### src/rtl/rock_scheduler.sv
// rock_scheduler: closed-loop rocking-profile sequencer driven by stress-trend flags
// Inputs : clk, reset (async, active-high), start, stop, eval_tick, gedaald (decreased), gelijk (unchanged)
// Outputs: motor_en, mode (0 = off, 1..NUM_MODES), calm, alarm (sticky), state (debug encoding)
module rock_scheduler #(
  parameter int NUM_MODES    = 5,
  parameter int SETTLE_TICKS = 2,
  parameter int CALM_TICKS   = 4,
  parameter int SAME_LIMIT   = 3,
  parameter int MAX_CYCLES   = 2
) (
  input  logic       clk,
  input  logic       reset,
  input  logic       start,
  input  logic       stop,
  input  logic       eval_tick,
  input  logic       gedaald,
  input  logic       gelijk,
  output logic       motor_en,
  output logic [2:0] mode,
  output logic       calm,
  output logic       alarm,
  output logic [2:0] state
);
  typedef enum logic [2:0] {IDLE = 3'd0, SETTLE = 3'd1, EVAL = 3'd2, NEXT = 3'd3, CALM = 3'd4, ALARM = 3'd5} state_t;
  state_t     state_q, state_d;
  logic [2:0] mode_q, mode_d, last_good_q, last_good_d;
  logic       motor_en_q, motor_en_d, calm_q, calm_d, alarm_q, alarm_d;
  logic [3:0] settle_cnt_q, settle_cnt_d, calm_cnt_q, calm_cnt_d;
  logic [3:0] same_cnt_q, same_cnt_d, cycle_cnt_q, cycle_cnt_d;
  logic       dec, same, rose;
  assign dec  = eval_tick & gedaald;
  assign same = eval_tick & ~gedaald & gelijk;
  assign rose = eval_tick & ~gedaald & ~gelijk;
  always_comb begin
    state_d      = state_q;
    mode_d       = mode_q;
    last_good_d  = last_good_q;
    motor_en_d   = motor_en_q;
    calm_d       = calm_q;
    alarm_d      = alarm_q;
    settle_cnt_d = settle_cnt_q;
    calm_cnt_d   = calm_cnt_q;
    same_cnt_d   = same_cnt_q;
    cycle_cnt_d  = cycle_cnt_q;
    case (state_q)
      IDLE: if (start) begin
        state_d      = SETTLE;
        mode_d       = 3'd1;
        motor_en_d   = 1'b1;
        cycle_cnt_d  = '0;
        settle_cnt_d = '0;
      end
      SETTLE: if (eval_tick) begin
        settle_cnt_d = settle_cnt_q + 4'd1;
        if (settle_cnt_q + 4'd1 == 4'(SETTLE_TICKS)) begin
          state_d      = EVAL;
          settle_cnt_d = '0;
          calm_cnt_d   = '0;
          same_cnt_d   = '0;
        end
      end
      EVAL: begin
        if (dec) begin
          calm_cnt_d  = calm_cnt_q + 4'd1;
          same_cnt_d  = '0;
          last_good_d = mode_q;
          if (calm_cnt_q + 4'd1 == 4'(CALM_TICKS)) begin
            state_d    = CALM;
            mode_d     = '0;
            motor_en_d = 1'b0;
            calm_d     = 1'b1;
          end
        end else if (same) begin
          same_cnt_d = same_cnt_q + 4'd1;
          calm_cnt_d = '0;
          if (same_cnt_q + 4'd1 == 4'(SAME_LIMIT)) state_d = NEXT;
        end else if (rose) state_d = NEXT;
      end
      NEXT: begin
        state_d      = SETTLE;
        settle_cnt_d = '0;
        if (mode_q < 3'(NUM_MODES)) mode_d = mode_q + 3'd1;
        else if (cycle_cnt_q + 4'd1 == 4'(MAX_CYCLES)) begin
          state_d    = ALARM;
          mode_d     = '0;
          motor_en_d = 1'b0;
          alarm_d    = 1'b1;
        end else begin
          mode_d      = 3'd1;
          cycle_cnt_d = cycle_cnt_q + 4'd1;
        end
      end
      CALM: if (rose) begin
        state_d      = SETTLE;
        mode_d       = last_good_q;
        motor_en_d   = 1'b1;
        calm_d       = 1'b0;
        cycle_cnt_d  = '0;
        settle_cnt_d = '0;
      end
      ALARM: ;
      default: state_d = IDLE;
    endcase
    if (stop) begin
      state_d      = IDLE;
      mode_d       = '0;
      last_good_d  = 3'd1;
      motor_en_d   = 1'b0;
      calm_d       = 1'b0;
      alarm_d      = 1'b0;
      settle_cnt_d = '0;
      calm_cnt_d   = '0;
      same_cnt_d   = '0;
      cycle_cnt_d  = '0;
    end
  end
  always_ff @(posedge clk or posedge reset) begin
    if (reset) begin
      state_q      <= IDLE;
      mode_q       <= '0;
      last_good_q  <= 3'd1;
      motor_en_q   <= 1'b0;
      calm_q       <= 1'b0;
      alarm_q      <= 1'b0;
      settle_cnt_q <= '0;
      calm_cnt_q   <= '0;
      same_cnt_q   <= '0;
      cycle_cnt_q  <= '0;
    end else begin
      state_q      <= state_d;
      mode_q       <= mode_d;
      last_good_q  <= last_good_d;
      motor_en_q   <= motor_en_d;
      calm_q       <= calm_d;
      alarm_q      <= alarm_d;
      settle_cnt_q <= settle_cnt_d;
      calm_cnt_q   <= calm_cnt_d;
      same_cnt_q   <= same_cnt_d;
      cycle_cnt_q  <= cycle_cnt_d;
    end
  end
  assign state    = state_q;
  assign mode     = mode_q;
  assign motor_en = motor_en_q;
  assign calm     = calm_q;
  assign alarm    = alarm_q;
endmodule

### config.mk
export PLATFORM = asap7
export DESIGN_NAME = rock_scheduler
export DESIGN_NICKNAME = d
export VERILOG_FILES = /design/src/rtl/rock_scheduler.sv
export SDC_FILE = /design/constraint.sdc
export NUM_CORES = 1
export LEC_CHECK = 0
export ABC_CLOCK_PERIOD_IN_PS = 595
export BUFFER_PORTS_ARGS = -buffer_cell BUFx2_ASAP7_75t_R
export CORE_ASPECT_RATIO = 1.4
export CORE_UTILIZATION = 40
export CORNER = BC
export CTS_BUF_LIST = BUFx4_ASAP7_75t_R BUFx8_ASAP7_75t_R
export DETAILED_ROUTE_END_ITERATION = 8
export HOLD_SLACK_MARGIN = 8.0
export SYNTH_ARGS = -nofsm -noshare
export SYNTH_HDL_FRONTEND = slang
export SYNTH_SLANG_ARGS = --single-unit
### constraint.sdc
# times in ps, capacitances in fF
create_clock -name clk -period 595 [get_ports clk]
set_clock_uncertainty 5 [all_clocks]
set_input_delay 59.5 -clock clk [delete_from_list [all_inputs] [get_ports clk]]
set_output_delay 59.5 -clock clk [all_outputs]
set_load 2 [all_outputs]
* Word-level counts from Yosys, hierarchy flattened
Index checks and enable logic that the tools add are counted.
** Operators by class
- $add $sub $neg :: 5
- Equal/unequal tests :: 24
- Order comparisons :: 1
- Muxes and demuxes :: 60
- Reduce and logical (&&, ||, !) cells :: 19
- Bitwise operators :: 6
** Operators by type and width (number)
- $mux W4 :: 16
- $mux W3 :: 20
- $ne A3 B3 Y1 const B :: 9
- $pmux W3 S6 :: 1
- $add A4 B1 Y4 const B :: 4
- $mux W1 :: 16
- $pmux W4 S2 :: 2
- $pmux W4 S4 :: 1
- $eq A4 B2 Y1 const B :: 3
- $pmux W3 S4 :: 1
- $pmux W4 S3 :: 1
- $reduce_and A4 Y1 :: 3
- $ne A5 B5 Y1 const B :: 2
- $reduce_and A5 Y1 :: 2
- $reduce_bool A5 Y1 :: 2
- $ne A4 B4 Y1 const B :: 2
- $reduce_and A8 Y1 :: 1
- $reduce_bool A2 Y1 :: 4
- $reduce_and A7 Y1 :: 1
- $eq A3 B2 Y1 const B :: 2
- $eq A3 B3 Y1 const B :: 2
- $reduce_bool A3 Y1 :: 2
- $and A1 B1 Y1 :: 4
- $eq A4 B3 Y1 const B :: 1
- 11 further kinds :: 13
** Storage, ports and cells
- Output and inout bits :: 9
- Logic and storage cells :: 125
- Flip-flop bits (word level) :: 28

* Longest topological paths before layout
Gate-level depths: netlist (run 1).
- Depth after elaboration :: 8
- Gate-level depth with buffers :: 8
- Depth with buffers taken out :: 6

* Worst setup path before layout (run 1)
No wires, ideal clock.
- Path kind :: in2reg
- From :: input stop
- To :: register state_q[0] (netlist: state[0])
- Library setup time :: 4.8 ps
- Setup slack :: 386.9 ps
- Cell stages on the path :: 8
- Arrival time :: 198.3 ps
- Buffers on the path :: 2
- Cells stage by stage :: INVx3 -> BUFx6f -> AND4x2 -> BUFx6f -> AO22x2 -> OR4x2 -> OR3x1 -> AND2x4
** Between the ends
- Cells in the longest elaborated chain, start to end :: 2
- Elaborated cells on any way between the ends :: 10
- Classes of those cells :: 8 x eq/ne; 1 x mux; 1 x reduce/logical
** RTL lines
- start, declared :: RTL line 14 : input logic stop,
- $ne A5 B5 Y1 (no source line) (tied with other cells)
- $reduce_and A8 Y1 (no source line)
- end signal, assigned :: RTL line 130 : state_q <= state_d;
- end, declared :: RTL line 25 : state_t state_q, state_d;
Parallel ways exist; a longest one is shown, timed or not.
A chain may end at the register's enable or synchronous reset.

* Final worst setup path (run 1)
- From :: register state_q[1] (netlist: state[1])
- To :: register mode_q[0] (netlist: mode[0])
** Between the ends
- Cells in the longest elaborated chain, start to end :: 3
- Elaborated cells on any way between the ends :: 12
- Classes of those cells :: 7 x eq/ne; 2 x mux; 3 x reduce/logical
** RTL lines
- $eq A3 B2 Y1 (tied with other cells) :: RTL line 45 : case (state_q)
- $ne A3 B3 Y1 (no source line) (tied with other cells)
- $reduce_and A5 Y1 (no source line) or $mux W3 (tied branches)
- end signal, assigned :: RTL line 131 : mode_q <= mode_d;
- end, declared :: RTL line 26 : logic [2:0] mode_q, mode_d, last_good_q, last_good_d;
Parallel ways exist; a longest one is shown, timed or not.

==> metrics.yaml, run 1 <==
global_routing:
  m4_resource_use_gr_pct: 1.30
  grt_util_all_layers_pct: 6.44
  grt.overflow.total: 0
  pin_count_of_the_biggest_net_entering_global_routing: 29
  m2_usage_pct: 13.5
  grt_pass1_wl_um: 882
  via_count_of_the_first_global_routing_pass: 1929
  grt.m3_usage_pct: 14.6
  gr-max-usage-layer: "M3"
setup_path:
  critical_path.max_fanout: 13
  crit-reg2reg-launch: "state[1]"
  endpoint_kind: "flip-flop"
  r2r_end: "mode[0]"
  timing.critical_path.arrival_ps: 273
  worstSetupStartpointType: "flip-flop"
  critical_path_class: "flip-flop to flip-flop"
  reg2reg_slack_ps: 345
  crit_required_ps: 618
  count_of_cells_along_the_worst_register_to_register_path: 6
cts:
  clk_pin_slew_worst_paths_ps: 21
  cts_sinks: 28
  cts_setup_buffers: 0
  cts_max_level: 1
  insertion_delay_ps: 41
  holdBufCountCts: 0
  ctsResizeCount: 0
  number_of_clock_buffers_inserted_by_tritoncts: 3
  cts.path.max_buffers: 2
  tritoncts_clock_tree: "done"
  cts_root_buffer: "BUFx4"
layout:
  final_core_util_pct: 46.9
  final_layout_size_suffix_gt1_share_pct: 22.4
  layout.cell_area.non_filler_um2: 32.2
  area.growth.synth_to_final_pct: 13.8
  num-nets-final: 263
  antenna-diode-count: 0
  filler_cell_count: 415
synthesis:
  async_reset_ff_share_pct: 100
  post-synth-top-area-cell: "DFFASRHQNx1"
  ys_seq_elements: 28
  syn-cell-area_um2: 28.3
  synthTopCellsByCount: "INVx1, DFFASRHQNx1, AO21x1, NAND2x1, OR3x1"
  synth_area_per_cell_um2: 0.131
  synth_cell_types: 39
  share_of_yosys_cell_area_claimed_by_the_top_area_cell_type_pct: 37.5
  synthMostInstantiatedCell: "INVx1"
  synth.yosys.warnings: 1
  netlist_top_cells_area: "DFFASRHQNx1, AO21x1, NAND2x1"
  ys_seq_area_share_pct: 37.5
  postSynth.topFlopCell: "DFFASRHQNx1"
  synthCells: 216
sta:
  final_setup_fails: 0
  fmax_mhz: 4010
  hold_viol: 0
  fin_crit_ps: 250
  final-max-slew-violation-count: 0
  grt_setup_unrepaired: "no"
  post-route-period-util_pct: 41.9
  final_critical_path_setup_slack_ps: 345
  tightest_slew_ps: 177
  setup_total_negative_slack_ps: 0
  timing.max_slew.rel_slack_pct: 44.6
floorplanning:
  core_region_area_um2: 68.8
  die_y_um: 12.0
  chipWidth_um: 9.11
  design.die.area_um2: 109
  rows: 36
  start_util_pct: 41.2
  io_pins: 16
route:
  drt_first_pass_iters: 3
  route.detailed.wl_per_inst_um: 1.64
  route.final.wire_length_um: 536
  postRouteAntennaNets: 0
  detail_route.vias_per_cell: 6.21
  drt-initial-drc-count: 88
  detail_route.drc_violations: 0
  num_vias: 2023
placement:
  globalplace.congestion: 0.505
  io_port_bufs: 15
  preCtsSetupSlack_ps: 337
  dpl-instance-area_um2: 31.9
  dp.final_hpwl_um: 415
min_path:
  timing.hold.worst_path_depth: 2
  hold_path_end: "alarm"
  hold_path_startpoint: "stop"
  timing.hold.worst.class: "input port to flip-flop"
outcome:
  outcome: "finished clean"
flow_run:
  drv_cap: 0
power:
  power_density_nw_per_um2: 9160
  ir_drop_mv: 1.95
  static_leakage_uw: 0.0155
-- layout by cell type, fill, tap and decap left out, types with 2 or more instances in the layout --
master	Yosys	layout
AND2x2	8	8
AND2x4	3	3
AND3x1	7	7
AND4x1	6	6
AND4x2	2	2
AND5x1	7	7
AO21x1	20	20
AO221x1	2	2
AO22x2	3	3
AOI211x1	2	2
AOI21x1	9	9
BUFx2	1	15
BUFx4	0	3
DFFASRHQNx1	28	28
INVx1	30	30
INVx3	3	3
NAND2x1	18	18
NOR2x1	10	10
OA211x2	2	2
OA21x2	7	7
OAI21x1	8	8
OR2x2	3	3
OR3x1	14	14
OR4x1	3	3
OR5x1	2	2
TIEHIx1	1	28
-- where the power goes --
group / internal (uW) / switching, uW / total (uW)
clock network: 12.3 / 20.8 / 33.1
registers: 67.4 / 25.8 / 93.2
logic: 75.1 / 93.9 / 169
total: 155 / 140 / 295
-- cell families (layout without fill, tap and decap cells) --
group | Yosys count | in the layout | share of synthesized area (%)
and+or+nand+nor | 88 | 88 | 30.7
xor gates and xnor gates | 1 | 1 | 0.566
other | 1 | 28 | 0.154
buffers and inverters | 41 | 52 | 8.34
AOI/OAI and AO/OA | 57 | 57 | 22.7
DFF | 28 | 28 | 37.5
-- per-stage QoR --
step                cells  hold slack [ps]  power (uW)
detailed placement    323             35.7         264
global route          326             34.8         307
CTS                   326             34.6         297
finish                326             34.5         295
global placement      323             35.5         264
floorplan             243             33.3         246
-- worst max-delay path by stage --
stage	endpoint	start	cells past startpoint
after global routing	mode[0]	state[1]	6
after detailed placement	mode[0]	stop	7
after global placement	mode[0]	stop	7
after floorplan	state[0]	stop	8
after CTS	mode[0]	state[1]	6
final	mode[0]	state[1]	6
-- flip-flops by register name (all words and copies together) (netlist names) --
name and flops:
state 3, calm_cnt_q 4, same_cnt_q 4, settle_cnt_q 4, alarm 1, cycle_cnt_q 4, calm 1, last_good_q 3
mode 3, motor_en 1
-- cell type report --
class                   instances  area, um2  area share, %
tie cells                      28       1.22           3.80
clock buffers                   3      0.306          0.950
repair buffers                 15       1.09           3.39
inverters                      34       1.59           4.93
multi-input cells             146       15.3           47.5
flip-flops and latches         28       10.6           32.9
well taps                      72       2.10           6.52
-- layer usage --
| layer | up-vias | routed length, um |
|---|---|---|
| M1 | 804 | - |
| M2 | 1156 | 203 |
| M3 | 56 | 297 |
| M4 | 7 | 24 |
| M5 | 0 | 10 |
| M6 | 0 | 0 |
| M7 | - | 0 |
-- critical path: stages, from the launching register on --
cell	delay [ps]
DFFASRHQNx1	77
INVx3	24
AND5x2	43
AO21x1	21
NOR3x1	28
NAND2x1	18
OA21x2	17
Power figures use the tool's default switching activity.
==> inputs of run 2 (changes only) <==
--- a/config.mk
+++ b/config.mk
@@ -5,7 +5,7 @@
 export SDC_FILE = /design/constraint.sdc
 export NUM_CORES = 1
 export LEC_CHECK = 0
-export ABC_CLOCK_PERIOD_IN_PS = 595
+export ABC_CLOCK_PERIOD_IN_PS = 255
 export BUFFER_PORTS_ARGS = -buffer_cell BUFx2_ASAP7_75t_R
 export CORE_ASPECT_RATIO = 1.4
 export CORE_UTILIZATION = 40
==> constraint.sdc (replaced) <==
# times in ps, capacitances in fF
create_clock -name clk -period 255 [get_ports clk]
set_clock_uncertainty 5 [all_clocks]
set_input_delay 25.5 -clock clk [delete_from_list [all_inputs] [get_ports clk]]
set_output_delay 25.5 -clock clk [all_outputs]
set_load 2 [all_outputs]
==> metrics.yaml, run 2 (synthesized netlist as in run 1, its figures left out) <==
outcome:
  outcome: "finished clean"
cts:
  cts.path.max_buffers: 2
  cts_sinks: 28
  cts_setup_buffers: 0
  insertion_delay_ps: 43
  cts_root_buffer: "BUFx4"
  tritoncts_clock_tree: "done"
  clk_pin_slew_worst_paths_ps: 24
  cts_max_level: 1
  number_of_clock_buffers_inserted_by_tritoncts: 3
layout:
  antenna-diode-count: 0
  area.growth.synth_to_final_pct: 17.0
  final_core_util_pct: 48.2
  mostFrequentLayoutCells: "INVx1, DFFASRHQNx1, TIEHIx1, AO21x1"
  final_common_cell: "INVx1"
  final_layout_size_suffix_gt1_share_pct: 25.7
  num-nets-final: 273
sta:
  tightest_slew_ps: 88.0
  setup_total_negative_slack_ps: 0
  fmax_mhz: 4340
  final.hold.worst_slack_ps: 15.0
  grt_setup_unrepaired: "no"
  final-max-slew-violation-count: 0
  timing.max_slew.rel_slack_pct: 72.5
  final_setup_fails: 0
  hold_viol: 0
  fin_crit_ps: 231
  post-route-period-util_pct: 90.4
setup_path:
  reg2reg_slack_ps: 24
  crit_cells: 6
  cp-endpoint: "cycle_cnt_q[1]"
  timing.critical_path.arrival_ps: 255
  cp_cell_sequence: "BUFx3 -> OR3x1 -> OR3x1 -> AO221x2 -> NOR2x1 -> AO22x2"
  critical_path_class: "flip-flop to flip-flop"
  cp_num_buf_inv: 1
  endpoint_kind: "flip-flop"
  count_of_cells_along_the_worst_register_to_register_path: 6
  crit_slowest_cell: "DFFASRHQNx1"
  path_delay_family: "simple AND/OR/NAND/NOR gates"
  critPathMaxStageDelay_ps: 67
  worst_setup_path_startpoint: "state[0]"
  crit-reg2reg-launch: "state[0]"
  critical_path.max_fanout: 8
  crit_required_ps: 279
  r2r_end: "cycle_cnt_q[1]"
  worstSetupStartpointType: "flip-flop"
  cpMostUsedCell: "OR3x1"
floorplanning:
  die_y_um: 12.0
  design.die.area_um2: 109
  start_util_pct: 41.2
  io_pins: 16
  rows: 36
  chipWidth_um: 9.11
  core_region_area_um2: 68.8
route:
  detail_route.vias_per_cell: 6.17
  route.detailed.wl_per_inst_um: 1.59
  postRouteAntennaNets: 0
  drt-initial-drc-count: 85
  route.final.wire_length_um: 537
  detail_route.drc_violations: 0
  drt_first_pass_iters: 3
  num_vias: 2079
global_routing:
  grt_pass1_wl_um: 880
  pin_count_of_the_biggest_net_entering_global_routing: 17
  m4_resource_use_gr_pct: 1.53
  grt.m3_usage_pct: 14.3
  m2_usage_pct: 13.9
  via_count_of_the_first_global_routing_pass: 1885
  gr-max-usage-layer: "M3"
  grt.overflow.total: 0
  grt_util_all_layers_pct: 6.48
placement:
  dp.final_hpwl_um: 422
  globalplace.congestion: 0.531
  io_port_bufs: 15
min_path:
  timing.hold.worst.class: "input port to async pin"
power:
  static_leakage_uw: 0.0164
  power_density_nw_per_um2: 21400
  ir_drop_mv: 4.22
flow_run:
  drv_cap: 0
[run 2: how the worst min path moves through the flow]
stage          start             to  slack (ps)  depth (start not counted)
4_1_cts         stop          alarm          17                          4
5_1_grt        reset  calm_cnt_q[3]          17                          4
2_1_floorplan  alarm          alarm          33                          1
6_report       reset  calm_cnt_q[3]          15                          4
3_5_place_dp   alarm          alarm          35                          1
3_3_place_gp   alarm          alarm          35                          1
[run 2: metal layers]
| layer | vias to the layer above | routed length (um) | part of all wire (%) |
|---|---|---|---|
| M6 | 0 | 0 | 0 |
| M7 | - | 0 | 0 |
| M1 | 825 | - | - |
| M3 | 94 | 285 | 53 |
| M4 | 9 | 37 | 6.9 |
| M2 | 1151 | 203 | 38 |
| M5 | 0 | 10 | 1.9 |
[run 2: final cells by class]
cell class / instances / area [um2]
Fill cell: 399 / 35.6
Tap cell: 72 / 2.10
Clock inverter: 1 / 0.0729
Clock buffer: 3 / 0.306
Timing Repair Buffer: 25 / 1.92
Inverter: 34 / 1.59
Sequential cell: 28 / 10.6
Tie cell: 28 / 1.22
Multi-Input combinational cell: 146 / 15.3
[run 2: stage by stage]
step	cell area, um2	setup WS (ps)	cells	power [uW]
global placement	32.5	31.4	330	627
finish	33.1	24.5	337	708
global route	33.1	18.8	337	737
CTS	33.1	25.0	337	711
floorplan	29.5	49.5	243	574
detailed placement	32.5	28.6	330	627
[run 2: tightest hold or removal path, stage by stage]
cell	delay, ps
BUFx2	10
BUFx2	12
BUFx2	12
INVx1	33
[run 2: repair_timing]
action | in CTS | in global routing
hold buffers | 3 | 0
resized for setup | 0 | 0
endpoints found under the hold margin | 13 | 0
[run 2: where the power goes]
part           internal [uW]  switching, uW  total, uW
combinational            187            241        428
clock                   30.8           52.6       83.4
sequential               157           39.6        197
==> inputs of run 3 (changes only) <==
--- a/config.mk
+++ b/config.mk
@@ -13,6 +13,7 @@
 export CTS_BUF_LIST = BUFx4_ASAP7_75t_R BUFx8_ASAP7_75t_R
 export DETAILED_ROUTE_END_ITERATION = 8
 export HOLD_SLACK_MARGIN = 8.0
+export PLACE_DENSITY = 0.69
 export SYNTH_ARGS = -nofsm -noshare
 export SYNTH_HDL_FRONTEND = slang
 export SYNTH_SLANG_ARGS = --single-unit
==> metrics.yaml, run 3 (synthesized netlist as in run 1, its figures left out) <==
global_routing:
  via_count_of_the_first_global_routing_pass: 1985
  grt_util_all_layers_pct: 6.37
  pin_count_of_the_biggest_net_entering_global_routing: 17
  grt_pass1_wl_um: 886
  grt.overflow.total: 0
sta:
  tightest_slew_ps: 103
  post-route-period-util_pct: 89.5
  fin_crit_ps: 228
  hold_viol: 0
  timing.max_slew.rel_slack_pct: 67.9
  grt_setup_unrepaired: "no"
  final_setup_fails: 0
  fmax_mhz: 4380
  setup_total_negative_slack_ps: 0
  final_critical_path_setup_slack_ps: 26.9
  final-max-slew-violation-count: 0
cts:
  cts_max_level: 1
  cts_sinks: 28
  number_of_clock_buffers_inserted_by_tritoncts: 3
  clk_pin_slew_worst_paths_ps: 23
  cts.path.max_buffers: 2
  insertion_delay_ps: 42
  cts_root_buffer: "BUFx4"
  tritoncts_clock_tree: "done"
floorplanning:
  start_util_pct: 41.2
  rows: 36
  io_pins: 16
  core_region_area_um2: 68.8
  die_y_um: 12.0
  chipWidth_um: 9.11
  design.die.area_um2: 109
power:
  power_density_nw_per_um2: 21500
  static_leakage_uw: 0.0162
  total_power_uw: 708
  ir_drop_mv: 5.67
setup_path:
  crit_required_ps: 292
  critical_path.max_fanout: 11
  critical_path_class: "flip-flop to flip-flop"
  worstSetupStartpointType: "flip-flop"
  endpoint_kind: "flip-flop"
  count_of_cells_along_the_worst_register_to_register_path: 6
  timing.critical_path.arrival_ps: 265
layout:
  num-nets-final: 271
  mostFrequentLayoutCells: "INVx1, DFFASRHQNx1, TIEHIx1, AO21x1, NAND2x1"
  final_layout_size_suffix_gt1_share_pct: 25.1
  final_common_cell: "INVx1"
  antenna-diode-count: 0
  area.growth.synth_to_final_pct: 16.4
  instances_no_fill: 335
  layout.cell_area.non_filler_um2: 33.0
  filler_cell_count: 410
min_path:
  timing.hold.worst.class: "input port to async pin"
placement:
  placedCellCount: 329
  io_port_bufs: 15
  dp.final_hpwl_um: 415
  preCtsSetupSlack_ps: 30.5
  globalplace.congestion: 0.535
  dpl-instance-area_um2: 32.4
route:
  postRouteAntennaNets: 0
  route.final.wire_length_um: 541
  num_vias: 2089
  drt-initial-drc-count: 55
  detail_route.vias_per_cell: 6.24
  route.detailed.wl_per_inst_um: 1.61
  detail_route.drc_violations: 0
  drt_first_pass_iters: 3
outcome:
  outcome: "finished clean"
flow_run:
  drv_cap: 0
run 3: cell types whose count changed in the layout (fill, tap and decap cells not counted), sizes merged:
cell	change
BUF	-2
run 3: report_power, final:
part,internal (uW),switching (uW)
logic,186,237
registers,157,42.5
clock network,30.8,54.2
run 3: path summary, 6_finish.rpt:
path	start	end	slack, ps
worst min register to register	alarm	alarm	35
worst max-delay path	state[0]	state[0]	27
max in group asynchronous	reset	cycle_cnt_q[0]	176
min in group clk	stop	alarm	17
worst max register to register	state[0]	state[0]	27
worst min-delay path	reset	calm_cnt_q[0]	10
run 3: metal layers:
metal,global-route usage (%),vias up,share of wire (%),wire [um]
M4,1.49,9,7.2,39
M5,1.39,0,1.5,8
M6,0,0,0,0
M3,14.4,83,54,290
M2,13.4,1176,37,201
M7,0,-,0,0
M1,-,821,-,-
run 3: what timing repair did:
action	4_1_cts	5_1_grt
hold endpoints to repair	15	0
hold buffers	2	0
setup buffers	0	0
gates resized for setup	0	0
setup endpoints to repair	0	0
run 3: area by class of cell:
| type | count | area (um2) | share of cell area (%) |
|---|---|---|---|
| Inverter | 34 | 1.59 | 4.82 |
| Sequential cell | 28 | 10.6 | 32.2 |
| Timing Repair Buffer | 23 | 1.76 | 5.35 |
| Multi-Input combinational cell | 146 | 15.3 | 46.4 |
| Clock inverter | 1 | 0.0729 | 0.221 |
| Tap cell | 72 | 2.10 | 6.37 |
| Tie cell | 28 | 1.22 | 3.72 |
| Clock buffer | 3 | 0.306 | 0.929 |
run 3: critical path, cell delays in order (launching register included):
cell	delay (ps)
DFFASRHQNx1	74
INVx2	21
AND4x2	26
AO22x2	23
OR4x2	38
OR3x1	25
AND2x4	14
run 3: metrics by stage:
| stage | hold WS, ps | utilization (%) |
|---|---|---|
| final | 10.0 | 47.9 |
| after global placement | 35.4 | 47.2 |
| after CTS | 11.4 | 47.9 |
| after detailed placement | 35.0 | 47.2 |
| after global routing | 14.2 | 47.9 |
| after floorplan | 33.3 | - |
